==> src/rtl/parity_rr_scheduler.sv <==
// Round-robin arbiter feeding one shared serial even-parity engine; reports parity and winner index.
// Optional macro PARITY_ODD_CNT_EN adds o_odd_cnt, a saturating count of odd-parity results.
//
//   state | meaning
//   IDLE  | waiting for any request; arbitrates and captures the winner's word
//   SHIFT | streams the captured word LSB-first through the parity accumulator
//   DONE  | one-cycle result strobe; grant drops on exit
module parity_rr_scheduler #(
    parameter int  N    = 4,
    parameter int  W    = 8,
    localparam int ID_W = (N > 1) ? $clog2(N) : 1
) (
    input  logic              i_clk,
    input  logic              i_rst,
    input  logic [N-1:0]      i_req,
    input  logic [N*W-1:0]    i_data,
    output logic [N-1:0]      o_gnt,
    output logic              o_busy,
    output logic              o_done,
    output logic              o_even,
    output logic [ID_W-1:0]   o_id
`ifdef PARITY_ODD_CNT_EN
    ,
    output logic [7:0]        o_odd_cnt
`endif
);

    localparam int CNT_W = $clog2(W);
    localparam logic [CNT_W-1:0] CNT_LAST = CNT_W'(W - 1);

    typedef enum logic [1:0] {
        S_IDLE  = 2'd0,
        S_SHIFT = 2'd1,
        S_DONE  = 2'd2
    } state_t;

    state_t            state_q, state_d;
    logic [ID_W-1:0]   ptr_q, ptr_d;
    logic [ID_W-1:0]   win_q, win_d;
    logic [N-1:0]      gnt_q, gnt_d;
    logic [W-1:0]      shreg_q, shreg_d;
    logic              par_q, par_d;
    logic [CNT_W-1:0]  cnt_q, cnt_d;
    logic              even_q, even_d;
    logic [ID_W-1:0]   id_q, id_d;

    logic [N-1:0]      lo_mask;
    logic [N-1:0]      req_hi;
    logic [N-1:0]      req_pick;
    logic [ID_W-1:0]   arb_idx;
    logic [N-1:0]      arb_onehot;
    logic [W-1:0]      arb_word;
    logic              last_bit;
    logic              fin_par;

    // Requests at or above the pointer take priority; otherwise wrap to the lowest index.
    always_comb begin
        lo_mask    = (N'(1) << ptr_q) - N'(1);
        req_hi     = i_req & ~lo_mask;
        req_pick   = (|req_hi) ? req_hi : i_req;
        arb_idx    = '0;
        arb_onehot = '0;
        arb_word   = '0;
        for (int j = N - 1; j >= 0; j--) begin
            if (req_pick[j]) begin
                arb_idx = ID_W'(j);
            end
        end
        for (int j = 0; j < N; j++) begin
            if (arb_idx == ID_W'(j)) begin
                arb_onehot[j] = 1'b1;
                arb_word      = i_data[j*W +: W];
            end
        end
    end

    assign last_bit = (state_q == S_SHIFT) && (cnt_q == CNT_LAST);
    // Mealy view of the accumulator: includes the bit being shifted this cycle.
    assign fin_par  = par_q ^ shreg_q[0];

    always_comb begin
        state_d = state_q;
        ptr_d   = ptr_q;
        win_d   = win_q;
        gnt_d   = gnt_q;
        shreg_d = shreg_q;
        par_d   = par_q;
        cnt_d   = cnt_q;
        even_d  = even_q;
        id_d    = id_q;
        case (state_q)
            S_IDLE: begin
                if (|i_req) begin
                    gnt_d   = arb_onehot;
                    win_d   = arb_idx;
                    shreg_d = arb_word;
                    par_d   = 1'b0;
                    cnt_d   = '0;
                    state_d = S_SHIFT;
                end
            end
            S_SHIFT: begin
                par_d   = fin_par;
                shreg_d = shreg_q >> 1;
                cnt_d   = cnt_q + CNT_W'(1);
                if (last_bit) begin
                    even_d  = ~fin_par;
                    id_d    = win_q;
                    ptr_d   = (win_q == ID_W'(N - 1)) ? '0 : win_q + ID_W'(1);
                    state_d = S_DONE;
                end
            end
            S_DONE: begin
                gnt_d   = '0;
                state_d = S_IDLE;
            end
            default: begin
                gnt_d   = '0;
                state_d = S_IDLE;
            end
        endcase
    end

    always_ff @(posedge i_clk) begin
        if (i_rst) begin
            state_q <= S_IDLE;
            ptr_q   <= '0;
            win_q   <= '0;
            gnt_q   <= '0;
            shreg_q <= '0;
            par_q   <= 1'b0;
            cnt_q   <= '0;
            even_q  <= 1'b0;
            id_q    <= '0;
        end else begin
            state_q <= state_d;
            ptr_q   <= ptr_d;
            win_q   <= win_d;
            gnt_q   <= gnt_d;
            shreg_q <= shreg_d;
            par_q   <= par_d;
            cnt_q   <= cnt_d;
            even_q  <= even_d;
            id_q    <= id_d;
        end
    end

    assign o_gnt  = gnt_q;
    assign o_busy = (state_q != S_IDLE);
    assign o_done = (state_q == S_DONE);
    assign o_even = even_q;
    assign o_id   = id_q;

`ifdef PARITY_ODD_CNT_EN
    logic [7:0] odd_cnt_q, odd_cnt_d;

    always_comb begin
        odd_cnt_d = odd_cnt_q;
        if (last_bit && fin_par && (odd_cnt_q != 8'hFF)) begin
            odd_cnt_d = odd_cnt_q + 8'd1;
        end
    end

    always_ff @(posedge i_clk) begin
        if (i_rst) begin
            odd_cnt_q <= 8'd0;
        end else begin
            odd_cnt_q <= odd_cnt_d;
        end
    end

    assign o_odd_cnt = odd_cnt_q;
`endif

endmodule

==> config.mk <==
export PLATFORM = asap7
export DESIGN_NAME = parity_rr_scheduler
export DESIGN_NICKNAME = d
export VERILOG_FILES = /design/src/rtl/parity_rr_scheduler.sv
export SDC_FILE = /design/constraint.sdc
export NUM_CORES = 1
export LEC_CHECK = 0
export ABC_CLOCK_PERIOD_IN_PS = 548
export BUFFER_PORTS_ARGS = -buffer_cell BUFx2_ASAP7_75t_R
export CAP_MARGIN = 20
export CORE_AREA = 1 1 10.4 6
export CORNER = WC
export DETAILED_ROUTE_END_ITERATION = 8
export DIE_AREA = 0 0 11.4 7
export PLACE_DENSITY = 0.81
export SLEW_MARGIN = 20
export SYNTH_ARGS = -nofsm -noshare
export SYNTH_HDL_FRONTEND = slang
export SYNTH_SLANG_ARGS = --single-unit
==> constraint.sdc <==
# times in ps, capacitances in fF
create_clock -name i_clk -period 548 [get_ports i_clk]
set_input_delay 54.8 -clock i_clk [delete_from_list [all_inputs] [get_ports i_clk]]
set_output_delay 54.8 -clock i_clk [all_outputs]
set_load 1 [all_outputs]
; After elaboration in Yosys (flattened, before gate mapping)
; Index checks and enable logic that the tools add are counted.
[op_classes]
eq_ne = 9
n_reduce_logical = 12
shifts = 1
n_addsub = 3
bitwise = 5
n_mux = 25
[op_table]
columns = operator, count
row1 = $mux W8, 5
row2 = $pmux W8 S2, 1
row3 = $mux W2, 7
row4 = $reduce_and A2 Y1, 5
row5 = $eq A2 B2 Y1 const B, 4
row6 = $mux W4, 2
row7 = $pmux W4 S2, 1
row8 = $reduce_or A4 Y1, 2
row9 = $pmux W3 S2, 1
row10 = $mux W1, 5
row11 = $and A4 B4 Y4, 1
row12 = $eq A2 B1 Y1 const B, 2
row13 = $logic_not A2 Y1, 2
row14 = $ne A2 B2 Y1 const B, 2
row15 = $not A4 Y4, 1
row16 = $pmux W2 S2, 1
row17 = $reduce_bool A2 Y1, 2
row18 = $shl A1 B2 Y4 const A, 1
row19 = $sub A4 B2 Y4 const B, 1
row20 = $add A3 B1 Y3 const B, 1
row21 = $eq A3 B3 Y1 const B, 1
row22 = $mux W3, 1
row23 = $add A2 B1 Y2 const B, 1
row24 = $not A1 Y1, 2
row25 = 3 further kinds, 3
[word_totals]
reg_bits = 25
in_bits = 38
elab_cells = 64

; Longest topological paths before layout
; Gate-level depths: netlist of the first run.
[logic_depth]
ltp_word = 17
ltp_mapped = 9
mapped_depth_nobuf = 6

; Least setup slack after synthesis of the first run
; No wires, ideal clock.
[synth_path]
path_type = register -> register
startpoint = register ptr_q[1]
endpoint = register shreg_q[7]
slack_ps = 124.4
path_buffers = 3
arrival_ps = 396.1
period_less_slack_ps = 423.6
stages_incl_launch_ff = 10
path_cell_list = DFFHQNx1 -> BUFx3 -> INVx2 -> AO21x1 -> AO32x1 -> BUFx3 -> NOR2x1 -> AO221x1 -> OA211x2 -> BUFx2
[synth_between]
elab_chain_cells = 17
[synth_rtl]
columns = element, line
row1 = from (decl), 38  ; logic [ID_W-1:0] ptr_q, ptr_d;
row2 = from (signal assigned), 137  ; ptr_q <= ptr_d;
row3 = $shl A1 B2 Y4 *, 58  ; lo_mask = (N'(1) << ptr_q) - N'(1);
row4 = $sub A4 B2 Y4 *, 58
row5 = $not A4 Y4 *, 59  ; req_hi = i_req & ~lo_mask;
row6 = $and A4 B4 Y4 *, 59
row7 = $reduce_or A4 Y1, 60  ; req_pick = (|req_hi) ? req_hi : i_req;
row8 = $mux W4 *, 60
row9 = $mux W2 (3 in a row), 65  ; if (req_pick[j]) begin
row10 = $mux W2 *, 65
row11 = $logic_not A2 Y1, 70  ; if (arb_idx == ID_W'(j)) begin
row12 = $mux W8 (3 in a row), 70
row13 = $mux W8 *, 70
row14 = $mux W8 *, 93  ; if (|i_req) begin
row15 = $pmux W8 S2 *, 91  ; case (state_q)
row16 = to (signal assigned), 140  ; shreg_q <= shreg_d;
row17 = to (decl), 41  ; logic [W-1:0] shreg_q, shreg_d;
; Mark *: on every way between the ends. The rest lies on a longest branch, timed or not. The select of a mux whose other input is x is not followed.
; A chain may end at the register's enable or synchronous reset.

; Worst setup path in the final report of the first run
; Same ends and word-level chain as after synthesis.

==> results of run 1 <==
==> logic make-up (layout without fill, tap and decap cells) <==
family | Yosys count | after routing
buf+inv | 38 | 71
xor+xnor | 2 | 2
compound gates | 73 | 73
simple gates | 51 | 51
flops | 25 | 25
==> synthesized netlist by cell type (2+ instances only) <==
| library cell | number |
|---|---|
| DFFHQNx1 | 25 |
| OA21x2 | 19 |
| INVx1 | 18 |
| NOR2x1 | 15 |
| BUFx2 | 14 |
| NAND2x1 | 14 |
| AO221x1 | 12 |
| AO21x1 | 11 |
| OA211x2 | 11 |
| AND2x2 | 8 |
| OAI21x1 | 8 |
| AOI21x1 | 6 |
| OR3x1 | 6 |
| AND3x1 | 2 |
| AO22x1 | 2 |
| AOI221x1 | 2 |
| BUFx3 | 2 |
| OR2x2 | 2 |
==> registers in the layout, indices dropped and copies added, names as in the netlist <==
register and cells:
cnt_q 3, o_even 1, o_gnt 4, o_id 2, par_q 1, ptr_q 2, shreg_q 8, state_q 2
win_q 2
==> per-layer routing <==
| metal | vias to the layer above | GRT usage [%] | share of wire, % |
|---|---|---|---|
| M2 | 967 | 17.6 | 45 |
| M5 | 0 | 1.55 | 3.4 |
| M7 | - | 0 | 0 |
| M4 | 28 | 4.21 | 12 |
| M3 | 116 | 11.9 | 40 |
| M1 | 724 | - | - |
| M6 | 0 | 0 | 0 |
==> power breakdown <==
group	internal, W	switching [W]
clock network	0.0000188	0.0000140
logic	0.0000125	0.0000104
registers	0.0000454	0.00000212
total	0.0000767	0.0000265
==> worst max-delay path, delay by kind of cell (launching register included) <==
kind | cells | cell delay, ps
AOI/OAI and AO/OA | 4 | 148
DFF | 1 | 142
and+or+nand+nor | 2 | 143
==> layout make-up <==
cell class	instances	area (um^2)	share of cell area [%]
Clock buffer	4	0.656	2.45
Inverter	19	0.846	3.16
Multi-Input combinational cell	126	13.4	50.2
Sequential cell	25	7.29	27.2
Tap cell	36	1.05	3.92
Timing Repair Buffer	48	3.50	13.1
==> through the flow <==
| step | hold WS (ps) | total power, W | setup slack [ps] | instance area, um^2 |
|---|---|---|---|---|
| floorplan | 81.5 | 0.0000672 | 124 | 23.3 |
| global placement | 103 | 0.0000722 | 105 | 26.1 |
| detailed placement | 105 | 0.0000723 | 98.8 | 26.1 |
| CTS | 8.81 | 0.000103 | 96.2 | 26.8 |
| global route | 4.77 | 0.000106 | 82.1 | 26.8 |
| finish | 6.54 | 0.000104 | 91.3 | 26.8 |
==> path summary, 6_finish.rpt <==
kind / start / to / cells after the start
worst min register to register: o_gnt[0] / o_gnt[0] / 2
worst max register to register: ptr_q[1] / shreg_q[7] / 6
worst min-delay path: i_rst / par_q / 2
worst max-delay path: ptr_q[1] / shreg_q[7] / 6
==> impl_results.md, run 1 <==
- Reg-to-reg slack, setup: 91 ps
- TritonRoute pass-1 iters: 3
- FILL cells: 244
- Worst Path Required: 605 ps
- Worst slew pin tran: 193 ps
- # IOs: 47
- Cell mode on critical path: AO221x1
- Num CTS Buffers: 3
- Number of distinct library cells after synthesis: 30
- Fin nets: 261
- Placement Rows: 18
- Wire per inst: 1.83 um
- CP cell instances: AND2x2 -> OAI21x1 -> AND3x1 -> AO221x1 -> AO221x1 -> OA211x2
- Bufs on Longest Clock Path: 2
- PortBufs: 46
- Total grt overflow: 0
- Postcts setup bufs: 0
- Setup tns final: 0 ps
- Die area: 79.8 um^2
- Max VDD drop: 0.00170 V
- CP Class: flip-flop to flip-flop
- Share of cells above drive strength 1: 44.1%
- Register area share after synthesis: 31.3%
- Total Routing Usage GR: 7.19%
- Pins Over Slew Limit: 0
- Drt total wl: 471 um
- Crit end category: flip-flop
- Yosys reg bits: 25
- Slew headroom: 39.6%
- Initial Util: 51.3%
- Drt drc: 0
- Wl on M2: 210 um
- Final ANT Viol Nets: 0
- Share of the synthesized area in the top cell type: 31.3%
- Ys flop type: DFFHQNx1
- Pwr/cell area: 3870 mW/mm^2
- Min-Delay Path Class: primary input to flip-flop
- N_diodes: 0
- Leakage: 312 nW
- Die Span X: 11.4 um
- First-iteration detailed-routing DRC count: 49
- Clk root buf: BUFx2
- Core Box Area: 45.4 um^2
- Fmax: 2190 MHz
- WL M4: 55 um
- Yosys warning count: 1
- Unrepaired setup endpoints after global routing: false
- Compound-Gate Fraction of Synth Area: 36.5%
- CTS H-tree lvls: 1
- Worst-skew pair later-pin latency: 78 ps
- Post-Syn Instances: 189
- Worst Path Arrival: 514 ps
- Max-cap violations: 0
- TritonCTS clock tree: done
- DP HPWL: 362 um
- GP Congestion: 0.537
- Dominant cells by area after synthesis: DFFHQNx1 31%, OA21x2 8.3%, AO221x1 7.5%
- Fin crit period: 457 ps
- Post-synth net total: 227
- Largest net degree at the start of global routing: 18
- CP max FO: 9
- WL M3: 189 um
- Adder-cell share of the synthesized area: 0%
- Area leader, netlist: DFFHQNx1
- Finished Core Util: 59.0%
- Post_cts resized: 0
- Hold Fails Final Rpt: 0
- Ys async rst share: 0%
- Vias per cell: 7.11
- Area Growth Syn to Fin: 15.0%
- Simple-gate area share of the yosys netlist: 19.8%
- Status: finished, final reports clean
- Vias: 1835
- Clock Sinks: 25
- Non-filler cells, final: 258
- Crit path launch type: flip-flop
- Post-synthesis area per instance: 0.123 um^2
- Inst Count DP: 254
- Worst-path clk slew: 74 ps
- XOR/XNOR Fraction of Synth Area: 1.38%
- Post-Syn Area: 23.3 um^2
- Most common library cell in the layout ignoring fill and taps: BUFx2
- First-pass GRT wire length: 759 um
- Most frequent cells in the layout: 51 x BUFx2, 25 x DFFHQNx1, 19 x OA21x2, 18 x INVx1, 15 x NOR2x1
- Critical-path top delay cell: DFFHQNx1
- Max incr delay on CP: 142 ps
- Chip height: 7 um
- Cts hold-fix bufs: 0
- Largest family of logic cells by synthesized area: compound AO/OA/AOI/OAI gates
- Worst Skew: 9.09 ps
- Final setup viols: 0
- Final period utilization: 83.3%
- Vias in the first global route: 1739
Note: power is estimated with default switching activity, not from simulation.
==> run 2, diff against run 1 <==
--- a/config.mk
+++ b/config.mk
@@ -5,14 +5,15 @@
 export SDC_FILE = /design/constraint.sdc
 export NUM_CORES = 1
 export LEC_CHECK = 0
-export ABC_CLOCK_PERIOD_IN_PS = 548
+export ABC_AREA = 1
+export ABC_CLOCK_PERIOD_IN_PS = 440
 export BUFFER_PORTS_ARGS = -buffer_cell BUFx2_ASAP7_75t_R
 export CAP_MARGIN = 20
-export CORE_AREA = 1 1 10.4 6
+export CORE_AREA = 1 1 10.8 6.2
 export CORNER = WC
 export DETAILED_ROUTE_END_ITERATION = 8
-export DIE_AREA = 0 0 11.4 7
-export PLACE_DENSITY = 0.81
+export DIE_AREA = 0 0 11.8 7.2
+export PLACE_DENSITY = 0.8
 export SLEW_MARGIN = 20
 export SYNTH_ARGS = -nofsm -noshare
 export SYNTH_HDL_FRONTEND = slang
==> constraint.sdc (replaced) <==
# times in ps, capacitances in fF
create_clock -name i_clk -period 440 [get_ports i_clk]
set_input_delay 44 -clock i_clk [delete_from_list [all_inputs] [get_ports i_clk]]
set_output_delay 44 -clock i_clk [all_outputs]
set_load 1 [all_outputs]
==> run 2 against run 1 <==
Final area grew 14%. First-iteration DRC count shrank 59%. Clock power grew 24%. Flip-flop and latch count is the same. Clock skew grew 1.1 ps. Clock-buffer cell count is the same. Core utilization grew 5.4 points. Total power grew 31%. Final cell count grew 21%. Sequential share of layout area shrank 3.4 points. Combinational power grew 57%. Area after synthesis grew 8.3%.
==> impl_results.md, run 2 <==
- Setup tns final: 0 ps (unchanged)
- Max reg flops: 8 (unchanged)
- WL M3: 214 um (+13%)
- Worst Skew: 10.1 ps (+1.06 ps)
- Most frequent cells in the layout: 63 x BUFx2, 39 x INVx1, 25 x NAND2x1, 25 x DFFHQNx1, 21 x OAI21x1
- Worst Path Arrival: 484 ps (-29 ps)
- Initial Util: 53.1% (+1.8 points)
- Area leader, netlist: DFFHQNx1
- Core Box Area: 47.5 um^2 (+4.6%)
- CP Class: flip-flop to flip-flop
- Worst Path Required: 495 ps (-110 ps)
- Largest reg by FF count: shreg_q
- Status: finished, final reports clean
- Worst Hold Path Cells: 2 (unchanged)
- Share of the synthesized area in the top cell type: 28.9% (-2.4 points)
- N_diodes: 0 (unchanged)
- Vias: 1935 (+5.4%)
- Num CTS Buffers: 3 (unchanged)
- GP Congestion: 0.541 (+0.78%)
- FILL cells: 253 (+3.7%)
- Hold Fails Final Rpt: 0 (unchanged)
- Wl on M2: 176 um (-16%)
- Most common library cell in the layout ignoring fill and taps: BUFx2
- Ys flop type: DFFHQNx1
- Max-cap violations: 0 (unchanged)
- Ys async rst share: 0% (unchanged)
- Post-Syn Instances: 221 (+17%)
- PortBufs: 46 (unchanged)
- Largest net degree at the start of global routing: 16 (-2)
- First-pass GRT wire length: 776 um (+2.2%)
- Fin nets: 315 (+21%)
- CP max FO: 6 (-3)
- Bufs on Longest Clock Path: 2 (unchanged)
- Max VDD drop: 0.00229 V (+35%)
- Area Growth Syn to Fin: 21.2%
- Post-synth top cells: 39 x INVx1, 26 x NAND2x1, 25 x DFFHQNx1, 21 x OAI21x1, 20 x AOI21x1
- Compound-Gate Fraction of Synth Area: 29.4% (-7.1 points)
- Finished Core Util: 64.3% (+5.4 points)
- Top layer in use: M5
- Post-synth net total: 259 (+14%)
- Drt total wl: 461 um (-2.1%)
- Post-Syn Area: 25.2 um^2 (+8.3%)
- Dominant cells by area after synthesis: DFFHQNx1 29%, OAI21x1 9.7%, AOI21x1 9.3%
- XOR/XNOR Fraction of Synth Area: 1.27% (-0.11 points)
- Chip height: 7.20 um (+2.9%)
- TritonCTS clock tree: done
- Final ANT Viol Nets: 0 (unchanged)
- Final period utilization: 97.7% (+14 points)
- # IOs: 47 (unchanged)
- Worst hold start: i_rst
- TritonRoute pass-1 iters: 2 (-1)
- Cts hold-fix bufs: 0 (unchanged)
- Wire per inst: 1.48 um (-19%)
- Worst R2R Path Depth: 9 (+3)
- Adder-cell share of the synthesized area: 0% (unchanged)
- Leakage: 349 nW (+12%)
- Worst slew pin tran: 124 ps (-69.4 ps)
- Register area share after synthesis: 28.9% (-2.4 points)
- Clock Sinks: 25 (unchanged)
- DP HPWL: 391 um (+8.0%)
- Vias in the first global route: 1962 (+13%)
- Pins Over Slew Limit: 0 (unchanged)
- Drt drc: 0 (unchanged)
- Clk root buf: BUFx2
- Pwr/cell area: 4440 mW/mm^2 (+15%)
- Unrepaired setup endpoints after global routing: true
- Most frequent cell after synthesis: INVx1
- Worst-skew pair later-pin latency: 79 ps (about the same)
- Yosys reg bits: 25 (unchanged)
- Simple-gate area share of the yosys netlist: 29.4% (+9.6 points)
- Post-synthesis area per instance: 0.114 um^2 (-7.4%)
- Crit path launch type: flip-flop
- WL M4: 38 um (-31%)
- CTS H-tree lvls: 1 (unchanged)
- Largest family of logic cells by synthesized area: compound AO/OA/AOI/OAI gates
- Fin crit period: 430 ps (-26.8 ps)
- Worst-path clk slew: 74 ps (about the same)
- Placement Rows: 18 (unchanged)
- Total Routing Usage GR: 6.97% (-0.22 points)
- Min-Delay Path Class: primary input to flip-flop
- Share of cells above drive strength 1: 37.3% (-6.8 points)
- Total grt overflow: 0 (unchanged)
- Vias per cell: 6.20 (-13%)
- Yosys warning count: 1 (unchanged)
- Reg2Reg Launch Point: ptr_q[1]
- Slew headroom: 61.3% (+22 points)
- Die Span X: 11.8 um (+3.5%)
- Start point of the critical path: ptr_q[1]
- Die area: 85.0 um^2 (+6.5%)
- Crit end category: flip-flop
- First-iteration detailed-routing DRC count: 20 (-59%)
- Fmax: 2330 MHz (+6.2%)
- Number of distinct library cells after synthesis: 25 (-17%)
- Final setup viols: 0 (unchanged)
==> run 2: area by class of cell <==
type	instances	area, um^2	area share, %
Timing Repair Buffer	61	4.46	14.6
Inverter	42	1.90	6.20
Sequential cell	25	7.29	23.9
Tap cell	36	1.05	3.44
Multi-Input combinational cell	144	15.2	49.8
Clock buffer	4	0.656	2.15
==> run 2: kinds of logic (layout without fill, tap and decap cells) <==
logic type | Yosys count | count (layout)
flip-flops | 25 | 25
AO/OA/AOI/OAI | 67 | 67
AND/OR/NAND/NOR | 75 | 75
XOR/XNOR | 2 | 2
buffers and inverters | 52 | 107
==> run 2: path summary, 6_finish.rpt <==
kind,to,slack [ps]
worst min register to register,o_id[1],77
worst max register to register,shreg_q[7],10
worst max-delay path,shreg_q[7],10
worst min-delay path,cnt_q[1],8
==> run 2: repair_timing <==
action	in CTS	in global routing
setup endpoints to repair	7	6
pin swaps	1	1
resized for setup	0	1
setup buffers	4	1
==> run 2: critical path, cell delays in order (launching register included) <==
cell and delay (ps):
DFFHQNx1 114, OAI21x1 44, AOI21x1 36, OAI21x1 51, INVx1 26, OAI21x1 45
NAND2x1 26, NAND2x1 25, OAI21x1 18, AOI21x1 20
==> run 2: through the flow <==
step	cell area, um^2	cells	total power [W]	setup WS, ps	hold slack, ps
after floorplan	25.2	221	0.0000883	-41.6	57.2
after global placement	29.5	303	0.0000962	20.7	78.1
after detailed placement	29.5	303	0.0000966	4.87	80.0
after CTS	30.4	311	0.000136	8.76	9.76
after global routing	30.6	312	0.000139	-10.5	9.47
final	30.6	312	0.000136	10.2	8.44
==> run 2: layer usage <==
| metal | up-vias | track usage, % |
|---|---|---|
| M2 | 1001 | 14.4 |
| M3 | 89 | 14.3 |
| M5 | 0 | 2.95 |
| M4 | 32 | 2.43 |
| M1 | 813 | - |
| M7 | - | 0 |
| M6 | 0 | 0 |
==> run 2: power breakdown <==
group	leakage, nW	switching [W]	total (W)	internal (W)
clock network	12.7	0.0000173	0.0000407	0.0000234
registers	67.1	0.00000173	0.0000585	0.0000567
logic	269	0.0000197	0.0000365	0.0000165
==> run 3, diff against run 2 <==
--- a/config.mk
+++ b/config.mk
@@ -5,15 +5,14 @@
 export SDC_FILE = /design/constraint.sdc
 export NUM_CORES = 1
 export LEC_CHECK = 0
-export ABC_AREA = 1
 export ABC_CLOCK_PERIOD_IN_PS = 440
 export BUFFER_PORTS_ARGS = -buffer_cell BUFx2_ASAP7_75t_R
 export CAP_MARGIN = 20
-export CORE_AREA = 1 1 10.8 6.2
+export CORE_AREA = 1 1 10.4 6
 export CORNER = WC
 export DETAILED_ROUTE_END_ITERATION = 8
-export DIE_AREA = 0 0 11.8 7.2
-export PLACE_DENSITY = 0.8
+export DIE_AREA = 0 0 11.4 7
+export PLACE_DENSITY = 0.81
 export SLEW_MARGIN = 20
 export SYNTH_ARGS = -nofsm -noshare
 export SYNTH_HDL_FRONTEND = slang
==> run 3 against run 2 <==
Sequential share of layout area is 3.1 points higher. Combinational power decreased by 18%. Global-route usage is 0.51 points higher. Non-clock buffer count down 6. Flip-flop and latch count stayed put. Highest routed layer unchanged.
==> impl_results.md, run 3 (synthesized netlist as in run 1, its figures left out) <==
- Status: finished, final reports clean
- FILL cells: 253 (unchanged)
- Reg2Reg Launch Point: ptr_q[1]
- Area Growth Syn to Fin: 16.6%
- Critical-path top delay cell: DFFHQNx2
- Postcts setup bufs: 0 (-4)
- Vias: 1853 (-4.2%)
- Vias per cell: 6.99 (+13%)
- Total Routing Usage GR: 7.48% (+0.51 points)
- Initial Util: 51.3% (-1.8 points)
- Setup tns final: 0 ps (unchanged)
- Largest reg by FF count: shreg_q
- Reg-to-reg slack, setup: 15 ps (+5 ps)
- DP HPWL: 379 um (-3.1%)
- Total grt overflow: 0 (unchanged)
- Chip height: 7 um (-2.8%)
- TritonRoute pass-1 iters: 2 (unchanged)
- Worst Skew: 10.6 ps (+0.476 ps)
- CP Class: flip-flop to flip-flop
- Fin crit period: 425 ps (-4.92 ps)
- Worst hold start: i_rst
- Min-Delay Path Class: primary input to flip-flop
- Placed cell areas: 26.6 um^2 (-9.6%)
- TritonCTS clock tree: done
- Most common library cell in the layout ignoring fill and taps: BUFx2
- Slew headroom: 47.6% (-14 points)
- Wire per inst: 1.83 um (+24%)
- Drt total wl: 486 um (+5.4%)
- Fin nets: 268 (-15%)
- Worst Path Required: 501 ps (+7 ps)
- Vias in the first global route: 1789 (-8.8%)
- Share of cells above drive strength 1: 46.3% (+9.0 points)
- Drt drc: 0 (unchanged)
- WHS: 19.0 ps (+10.6 ps)
- CP max FO: 9 (+3)
- Worst Path Arrival: 486 ps (+2 ps)
- Final ANT Viol Nets: 0 (unchanged)
- Core Box Area: 45.4 um^2 (-4.4%)
- Worst-path clk slew: 72 ps (-2 ps)
- Max VDD drop: 0.00172 V (-25%)
- N_diodes: 0 (unchanged)
- First-iteration detailed-routing DRC count: 53 (+170%)
- Inst Count DP: 260 (-14%)
- Worst hold endpoint: par_q
- GP Congestion: 0.552 (+2.0%)
- Final setup viols: 0 (unchanged)
- Leakage: 318 nW (-8.7%)
- Die Span X: 11.4 um (-3.4%)
- Final instance area: 27.1 um^2 (-11%)
- Clock Sinks: 25 (unchanged)
- PortBufs: 46 (unchanged)
- Largest net degree at the start of global routing: 18 (+2)
- Worst Hold Path Cells: 3 (+1)
- Max reg flops: 8 (unchanged)
- Fmax: 2350 MHz (+1.2%)
- Crit path max-delay family: simple AND/OR/NAND/NOR gates
- Placement Rows: 18 (unchanged)
- Worst R2R Path Depth: 7 (-2)
- Final period utilization: 96.6% (-1.1 points)
- Worst-skew pair later-pin latency: 78 ps (about the same)
- Pins Over Slew Limit: 0 (unchanged)
- Most frequent cells in the layout: 56 x BUFx2, 24 x DFFHQNx1, 19 x OA21x2, 18 x INVx1, 15 x NOR2x1
- Reg-to-Reg End: shreg_q[2]
- Unrepaired setup endpoints after global routing: false
- Clk root buf: BUFx2
- Hold Fails Final Rpt: 0 (unchanged)
- Worst slew pin tran: 168 ps (+43.7 ps)
- First-pass GRT wire length: 780 um (+0.52%)
- Num CTS Buffers: 3 (unchanged)
- Crit end category: flip-flop
- Non-filler cells, final: 265 (-15%)
- CTS H-tree lvls: 1 (unchanged)
- Crit path buffers/inverters: 1 (unchanged)
- Bufs on Longest Clock Path: 2 (unchanged)
- Pwr/cell area: 4360 mW/mm^2 (-1.8%)
- Die area: 79.8 um^2 (-6.1%)
- Max-cap violations: 0 (unchanged)
- Max incr delay on CP: 137 ps (+23 ps)
- # IOs: 47 (unchanged)
- CP cell instances: AND2x2 -> OAI21x1 -> AND3x1 -> BUFx2 -> AOI221x1 -> NAND2x1 -> OA21x2
- Crit path launch type: flip-flop
[run 3: worst max path at each step]
| stage | start | to | slack (ps) | cells past startpoint |
|---|---|---|---|---|
| global route | ptr_q[1] | shreg_q[2] | 3 | 7 |
| floorplan | ptr_q[1] | shreg_q[7] | 16 | 9 |
| global placement | ptr_q[1] | shreg_q[7] | 19 | 6 |
| detailed placement | ptr_q[1] | shreg_q[7] | 13 | 6 |
| finish | ptr_q[1] | shreg_q[2] | 15 | 7 |
| CTS | ptr_q[1] | shreg_q[7] | 6 | 6 |
[run 3: area by class of cell]
| type | count | area (um^2) | area share [%] |
|---|---|---|---|
| sequential | 25 | 7.30 | 26.9 |
| tap | 36 | 1.05 | 3.87 |
| timing repair buffer | 55 | 4.10 | 15.1 |
| multi-input combinational | 126 | 13.4 | 49.5 |
| clock buffer | 4 | 0.423 | 1.56 |
| inverter | 19 | 0.846 | 3.11 |
[run 3: through the flow]
stage | total power (W) | utilization [%] | worst slack [ps]
2_1_floorplan | 0.0000836 | - | 16.4
3_3_place_gp | 0.0000907 | 58.7 | 19.2
3_5_place_dp | 0.0000908 | 58.7 | 13.2
4_1_cts | 0.000118 | 59.8 | 6.01
5_1_grt | 0.000122 | 59.8 | 3.01
6_report | 0.000118 | 59.8 | 15.1
[run 3: tightest hold or removal path: cells and delay by family]
kind / cells / cell delay (ps)
compound gates: 1 / 20
buf+inv: 2 / 65
[run 3: what timing repair did]
| action | in CTS | in global routing |
|---|---|---|
| hold buffers | 1 | 0 |
| resized for setup | 0 | 1 |
| setup endpoints to repair | 0 | 4 |
| hold endpoints to repair | 3 | 0 |
[run 3: power breakdown]
part | internal [W] | switching, W
Clock | 0.0000130 | 0.0000163
Sequential | 0.0000565 | 0.00000239
Combinational | 0.0000162 | 0.0000136
[run 3: metal layers]
layer,track usage (%),wire length [um],vias to the layer above
M6,0,0,0
M3,12.4,191,155
M7,0,0,-
M5,2.04,20,0
M4,4.07,73,26
M2,18.3,200,934
M1,-,-,738
